[config.mk]
export PLATFORM = asap7
export DESIGN_NAME = gwct_cmd_arbiter_flat
export DESIGN_NICKNAME = d
export VERILOG_FILES = /design/src/rtl/gwct_cmd_arbiter_if.sv /design/src/rtl/gwct_cmd_arbiter.sv /design/src/flat_wrapper.sv
export SDC_FILE = /design/constraint.sdc
export NUM_CORES = 1
export LEC_CHECK = 0
export ABC_AREA = 1
export ABC_CLOCK_PERIOD_IN_PS = 230
export BUFFER_PORTS_ARGS = -buffer_cell BUFx2_ASAP7_75t_R
export CORE_MARGIN = 3
export CORE_UTILIZATION = 50
export CORNER = BC
export DETAILED_ROUTE_END_ITERATION = 12
export GPL_TIMING_DRIVEN = 0
export PLACE_DENSITY = 0.83
export SKIP_CTS_REPAIR_TIMING = 1
export SYNTH_ARGS = -nofsm -noshare
export SYNTH_HDL_FRONTEND = slang
export SYNTH_SLANG_ARGS = --single-unit
[constraint.sdc]
# times in ps, capacitances in fF
create_clock -name clk -period 230 [get_ports clk]
set_input_delay 34.5 -clock clk [delete_from_list [all_inputs] [get_ports clk]]
set_output_delay 34.5 -clock clk [all_outputs]
set_load 10 [all_outputs]
[src/rtl/gwct_cmd_arbiter_if.sv]
// gwct_cmd_arbiter_if: requester, response and APB command signals of the command arbiter
interface gwct_cmd_arbiter_if #(parameter int N_REQ = 2);
  logic [N_REQ-1:0]    req_valid, req_lock, req_write, req_done;
  logic [32*N_REQ-1:0] req_addr, req_wdata;
  logic [31:0]         rsp_rdata, cmd_addr, cmd_wdata, cmd_rdata;
  logic                rsp_error, busy, cmd_valid, cmd_write, cmd_ready, cmd_error;
  logic [2:0]          grant;
  modport slave (
    input  req_valid, req_lock, req_write, req_addr, req_wdata, cmd_ready, cmd_rdata, cmd_error,
    output req_done, rsp_rdata, rsp_error, grant, busy, cmd_valid, cmd_addr, cmd_wdata, cmd_write
  );
  modport master (
    output req_valid, req_lock, req_write, req_addr, req_wdata, cmd_ready, cmd_rdata, cmd_error,
    input  req_done, rsp_rdata, rsp_error, grant, busy, cmd_valid, cmd_addr, cmd_wdata, cmd_write
  );
endinterface

[src/rtl/gwct_cmd_arbiter.sv]
// gwct_cmd_arbiter: round-robin sharing of one APB command port with bounded per-requester lock
module gwct_cmd_arbiter #(
  parameter int N_REQ    = 2,
  parameter int LOCK_MAX = 16
) (
  input logic             clk,
  input logic             rst,
  gwct_cmd_arbiter_if.slave bus
);
  localparam int IW = (N_REQ > 1) ? $clog2(N_REQ) : 1;
  localparam int CW = $clog2(LOCK_MAX + 1);
  typedef enum logic [1:0] {ARB, ISSUE, WAIT, RESP} state_e;
  state_e          state_q, state_d;
  logic [IW-1:0]   rr_q, grant_q, lock_owner_q, win, cand;
  logic            lock_vld_q, lock_ok, found;
  logic [CW-1:0]   lock_cnt_q;
  logic [31:0]     addr_q, wdata_q, rdata_q;
  logic            write_q, error_q;
  // A live, unexhausted lock wins outright; otherwise search starts just after the last owner
  always_comb begin
    lock_ok = lock_vld_q && bus.req_valid[lock_owner_q] && lock_cnt_q < CW'(LOCK_MAX);
    found   = lock_ok;
    win     = lock_owner_q;
    cand    = '0;
    for (int k = 1; k <= N_REQ; k++) begin
      cand = IW'((int'(rr_q) + k) % N_REQ);
      if (!found && bus.req_valid[cand]) begin
        found = 1'b1;
        win   = cand;
      end
    end
  end
  always_ff @(posedge clk) begin
    if (rst) state_q <= ARB;
    else     state_q <= state_d;
  end
  always_comb begin
    state_d = (state_q == ARB)   ? (found ? ISSUE : ARB) :
              (state_q == ISSUE) ? WAIT :
              (state_q == WAIT)  ? (bus.cmd_ready ? RESP : WAIT) : ARB;
  end
  always_comb begin
    bus.cmd_valid = state_q == ISSUE;
    bus.busy      = state_q != ARB;
    bus.req_done  = (state_q == RESP) ? N_REQ'(1) << grant_q : '0;
    bus.grant     = 3'(grant_q);
    bus.cmd_addr  = addr_q;
    bus.cmd_wdata = wdata_q;
    bus.cmd_write = write_q;
    bus.rsp_rdata = rdata_q;
    bus.rsp_error = error_q;
  end
  always_ff @(posedge clk) begin
    if (rst) begin
      rr_q         <= IW'(N_REQ - 1);
      grant_q      <= '0;
      lock_vld_q   <= 1'b0;
      lock_owner_q <= '0;
      lock_cnt_q   <= '0;
      addr_q       <= '0;
      wdata_q      <= '0;
      write_q      <= 1'b0;
      rdata_q      <= '0;
      error_q      <= 1'b0;
    end else begin
      if (state_q == ARB && found) begin
        addr_q       <= bus.req_addr[32*win +: 32];
        wdata_q      <= bus.req_wdata[32*win +: 32];
        write_q      <= bus.req_write[win];
        grant_q      <= win;
        rr_q         <= win;
        lock_owner_q <= win;
        lock_vld_q   <= bus.req_lock[win];
        lock_cnt_q   <= bus.req_lock[win] ? (lock_ok ? lock_cnt_q + 1'b1 : CW'(1)) : '0;
      end else if (state_q == ARB) begin
        lock_vld_q <= 1'b0;
        lock_cnt_q <= '0;
      end
      if (state_q == WAIT && bus.cmd_ready) begin
        rdata_q <= bus.cmd_rdata;
        error_q <= bus.cmd_error;
      end
    end
  end
endmodule

[src/flat_wrapper.sv]
// flat-port wrapper written by rule: the top's interface ports become plain ports
module gwct_cmd_arbiter_flat 
#(
  parameter int N_REQ    = 2,
  parameter int LOCK_MAX = 16
)
  (clk, rst, bus_req_valid, bus_req_lock, bus_req_write, bus_req_addr, bus_req_wdata, bus_cmd_ready, bus_cmd_rdata, bus_cmd_error, bus_req_done, bus_rsp_rdata, bus_rsp_error, bus_grant, bus_busy, bus_cmd_valid, bus_cmd_addr, bus_cmd_wdata, bus_cmd_write);
  gwct_cmd_arbiter_if #(.N_REQ(N_REQ)) bus_i ();
  input logic clk;
  input logic rst;
  input wire logic [$bits(bus_i.req_valid)-1:0] bus_req_valid;
  input wire logic [$bits(bus_i.req_lock)-1:0] bus_req_lock;
  input wire logic [$bits(bus_i.req_write)-1:0] bus_req_write;
  input wire logic [$bits(bus_i.req_addr)-1:0] bus_req_addr;
  input wire logic [$bits(bus_i.req_wdata)-1:0] bus_req_wdata;
  input wire logic [$bits(bus_i.cmd_ready)-1:0] bus_cmd_ready;
  input wire logic [$bits(bus_i.cmd_rdata)-1:0] bus_cmd_rdata;
  input wire logic [$bits(bus_i.cmd_error)-1:0] bus_cmd_error;
  output wire logic [$bits(bus_i.req_done)-1:0] bus_req_done;
  output wire logic [$bits(bus_i.rsp_rdata)-1:0] bus_rsp_rdata;
  output wire logic [$bits(bus_i.rsp_error)-1:0] bus_rsp_error;
  output wire logic [$bits(bus_i.grant)-1:0] bus_grant;
  output wire logic [$bits(bus_i.busy)-1:0] bus_busy;
  output wire logic [$bits(bus_i.cmd_valid)-1:0] bus_cmd_valid;
  output wire logic [$bits(bus_i.cmd_addr)-1:0] bus_cmd_addr;
  output wire logic [$bits(bus_i.cmd_wdata)-1:0] bus_cmd_wdata;
  output wire logic [$bits(bus_i.cmd_write)-1:0] bus_cmd_write;
  assign bus_i.req_valid = bus_req_valid;
  assign bus_i.req_lock = bus_req_lock;
  assign bus_i.req_write = bus_req_write;
  assign bus_i.req_addr = bus_req_addr;
  assign bus_i.req_wdata = bus_req_wdata;
  assign bus_i.cmd_ready = bus_cmd_ready;
  assign bus_i.cmd_rdata = bus_cmd_rdata;
  assign bus_i.cmd_error = bus_cmd_error;
  assign bus_req_done = bus_i.req_done;
  assign bus_rsp_rdata = bus_i.rsp_rdata;
  assign bus_rsp_error = bus_i.rsp_error;
  assign bus_grant = bus_i.grant;
  assign bus_busy = bus_i.busy;
  assign bus_cmd_valid = bus_i.cmd_valid;
  assign bus_cmd_addr = bus_i.cmd_addr;
  assign bus_cmd_wdata = bus_i.cmd_wdata;
  assign bus_cmd_write = bus_i.cmd_write;
  gwct_cmd_arbiter #(.N_REQ(N_REQ), .LOCK_MAX(LOCK_MAX)) u_core (.clk(clk), .rst(rst), .bus(bus_i));
endmodule
==> flow_metrics.py <==
metrics = {
    "run_status": {
        "status": "complete, no violations",
    },
    "layout": {
        "multi_input_area_um2": 38.3,
        "fillers": 937,
        "antenna_cells": 0,
        "layout.nets": 1165,
        "ff_latch_area_um2": 31.5,
        "drive_gt1_frac": 0.529,
        "final_cell_area_um2": 105,
        "area_delta_synth_final_pct": 29.8,
    },
    "sta": {
        "skew_ps": 3.21,
        "finalCriticalPeriod_ps": 219,
        "fmax_mhz": 4560,
        "hold_viol_final": 0,
        "slew_violations": 0,
        "max_slew_margin": 0.801,
        "timing.final.crit_share": 0.954,
        "rsz0062_at_grt": "false",
        "tightest_slew_ps": 63.6,
        "finalSetupViolCount": 0,
        "tns_ps": 0,
    },
    "setup_path": {
        "regToRegStartpoint": "u_core.grant_q",
        "crit_path_cell_trace": "INVx4 > NOR2x1 > NOR2x1 > AOI21x1 > OAI21x1 > BUFx2 > BUFx2 > AND3x1 > OA21x2",
        "critPathKind": "reg -> reg",
        "slowest_delay_ps": 55,
        "arrival_ps": 262,
        "reg2reg_depth": 9,
        "cp.required_ps": 272,
        "cp-start-kind": "flip-flop",
        "critical-path-top-delay-family": "buffers and inverters",
        "path_buf_inv": 3,
        "cp_max_fo": 10,
        "endpoint_kind": "flip-flop",
        "rrSetupSlack_ps": 11,
        "reg2reg_to": "u_core.bus.cmd_wdata[30]",
        "critPathSlowestCell": "DFFHQNx2",
    },
    "power": {
        "ir_drop_uv": 7130,
        "pwr-share-clk": 0.150,
        "p_per_area_nw_per_um2": 23200,
        "pwr-share-comb": 0.485,
        "p_leak_nw": 64.8,
        "intPower_w": 0.00145,
        "switchingPower_w": 0.000991,
        "seq_power_share": 0.365,
        "swShare": 0.407,
    },
    "yosys": {
        "synthesis.area_um2": 81.1,
        "syn_area_per_cell_um2": 0.114,
        "synthArstFlopShare": 0,
        "synth-seq-cells": 108,
        "synth.distinct_cells": 22,
        "netlist_top_cells_count": "153 x INVx1, 132 x OA21x2, 108 x DFFHQNx1, 70 x AO21x1, 69 x AND3x1",
        "ys_seq_area_frac": 0.389,
        "synthMostInstantiatedCell": "INVx1",
        "synth-main-ff-cell": "DFFHQNx1",
        "synth_top_cell_area_share": 0.389,
        "yosys_warnings": 1,
        "synth.area.top_cells": "DFFHQNx1 39%, OA21x2 17%, INVx1 8.3%, AO21x1 7.6%, AND3x1 7.4%",
        "yosysTopAreaCell": "DFFHQNx1",
        "syn-instance-count": 711,
    },
    "routing": {
        "first_iter_violations": 92,
        "via_count": 7045,
        "wl_per_cell_um": 2.37,
        "m4WireLength_um": 540,
        "wl_m3_um": 902,
        "postRouteAntennaNets": 0,
        "wirelength_mm": 2.58,
        "via_per_inst": 6.46,
        "dr.pass1.iters": 4,
        "drc": 0,
        "wl_m2_um": 824,
    },
    "die": {
        "ios": 275,
        "die_w_um": 18.7,
        "dieArea_um2": 351,
        "core_um2": 158,
        "initial_core_util": 0.514,
        "dieHeight_um": 18.7,
        "rows": 46,
    },
    "hold_path": {
        "hold_class": "in -> reg",
        "hold_depth": 3,
        "min_to": "u_core.bus.cmd_wdata[8]",
        "hold_start": "bus_req_wdata[40]",
    },
    "clocking": {
        "clkTransAtPathRegs_ps": 23,
        "cts_tree": "built",
        "clk_latency_ps": 49,
        "cts_max_level": 3,
        "cts_sinks": 108,
        "cts_inserted_buffers": 9,
        "clock-root-buffer": "BUFx4",
        "clock_path_buffers": 2,
    },
    "flow_run": {
        "maxCapViolCount": 0,
    },
    "global_route": {
        "grt_usage": 0.0851,
        "grt_max_degree": 17,
        "first_global_vias": 6494,
        "grt_overflow_total": 0,
        "grt_pass1_wl_mm": 3.66,
    },
    "place": {
        "place_hpwl_mm": 2.15,
        "placed_area_um2": 103,
        "gp_congestion": 0.560,
        "portBuffers": 270,
    },
}
[flip-flops by register name, indices dropped and copies added (netlist names)]
| register | count |
|---|---|
| u_core.bus.cmd_write | 1 |
| u_core.bus.cmd_wdata | 32 |
| u_core.bus.rsp_error | 1 |
| u_core.grant_q | 1 |
| u_core.rr_q | 1 |
| u_core.lock_cnt_q | 5 |
| u_core.state_q | 2 |
| u_core.lock_vld_q | 1 |
| u_core.bus.cmd_addr | 32 |
| u_core.bus.rsp_rdata | 32 |
[layer usage]
layer,share of wire,up-vias,GRT usage
M1,-,2847,-
M6,0,2,0
M3,0.35,557,0.129
M5,0.12,2,0.0612
M2,0.32,3483,0.157
M4,0.21,154,0.0818
M7,0,-,0
[worst register-to-register path, delay by kind of cell (launching register included)]
kind	cells	stage delay, ps
and+or+nand+nor	3	47
AOI/OAI and AO/OA	3	39
buffers and inverters	3	73
DFF	1	55
[kinds of logic (layout without fill, tap and decap cells)]
| kind of cell | Yosys count | in the layout | share of synthesized area |
|---|---|---|---|
| simple gates | 139 | 139 | 0.160 |
| flops | 108 | 108 | 0.389 |
| other cells | 1 | 2 | 0.000540 |
| buf+inv | 213 | 500 | 0.139 |
| compound gates | 249 | 249 | 0.310 |
| xor+xnor | 1 | 1 | 0.00198 |
[stage by stage]
| step | hold slack (ps) | setup slack (ps) | cells | total power [W] | utilization |
|---|---|---|---|---|---|
| after floorplan | 38.7 | 6.86 | 712 | 0.00185 | - |
| after global placement | 40.3 | -3.15 | 1074 | 0.00210 | 0.656 |
| after detailed placement | 40.7 | -3.21 | 1074 | 0.00210 | 0.656 |
| after CTS | -3.11 | -1.64 | 1089 | 0.00245 | 0.666 |
| after global routing | 2.64 | 0.244 | 1091 | 0.00251 | 0.667 |
| final | 6.27 | 10.5 | 1091 | 0.00244 | 0.667 |
[placed cells by master, fill, tap and decap left out]
| master | synthesis | layout |
|---|---|---|
| BUFx2 | 52 | 324 |
| INVx1 | 153 | 153 |
| OA21x2 | 132 | 132 |
| DFFHQNx1 | 108 | 106 |
| AO21x1 | 70 | 70 |
| AND3x1 | 69 | 69 |
| NAND2x1 | 39 | 39 |
| OA211x2 | 33 | 33 |
| AOI21x1 | 11 | 11 |
| NOR2x1 | 11 | 10 |
| BUFx4 | 0 | 9 |
| NAND3x1 | 8 | 8 |
| AND2x2 | 8 | 8 |
| BUFx3 | 4 | 5 |
| NAND2x2 | 3 | 3 |
| BUFx6f | 2 | 2 |
| NOR2x2 | 1 | 2 |
| OAI21x1 | 2 | 2 |
| TIELOx1 | 1 | 2 |
| BUFx4f | 0 | 2 |
| INVx3 | 0 | 2 |
| DFFHQNx2 | 0 | 2 |
| INVx4 | 1 | 1 |
| INVx2 | 1 | 1 |
| OAI22x1 | 1 | 1 |
| XNOR2x2 | 1 | 1 |
| INVx6 | 0 | 1 |
[cell type report]
type                    instances  share of cell area
tie cells                       2            0.000832
plain buffers                  58              0.0421
inverters                     155              0.0650
clock buffers                  12              0.0116
flip-flops and latches        108               0.300
repair buffers                272               0.189
multi-input cells             389               0.364
well taps                      92              0.0255
clock inverters                 3             0.00249
[power by group through the flow]
| stage | clock [W] | sequential, W | combinational (W) |
|---|---|---|---|
| 2_1_floorplan | 0 | 0.000915 | 0.000939 |
| 3_3_place_gp | 0 | 0.000917 | 0.00118 |
| 3_5_place_dp | 0 | 0.000918 | 0.00118 |
| 4_1_cts | 0.000372 | 0.000889 | 0.00118 |
| 5_1_grt | 0.000391 | 0.000893 | 0.00123 |
| 6_report | 0.000366 | 0.000889 | 0.00118 |
[worst max-delay path by stage]
stage / start / end / slack, ps / depth (start not counted)
2_1_floorplan: u_core.state_q[0] / u_core.bus.cmd_wdata[10] / 7 / 7
3_3_place_gp: u_core.state_q[0] / u_core.bus.cmd_wdata[30] / -3 / 7
3_5_place_dp: u_core.state_q[0] / u_core.bus.cmd_wdata[30] / -3 / 7
4_1_cts: u_core.state_q[0] / u_core.bus.cmd_wdata[19] / -2 / 7
5_1_grt: u_core.grant_q / u_core.bus.cmd_wdata[24] / 0.2 / 9
6_report: u_core.grant_q / u_core.bus.cmd_wdata[30] / 11 / 9
Note: power is estimated with default switching activity, not from simulation.
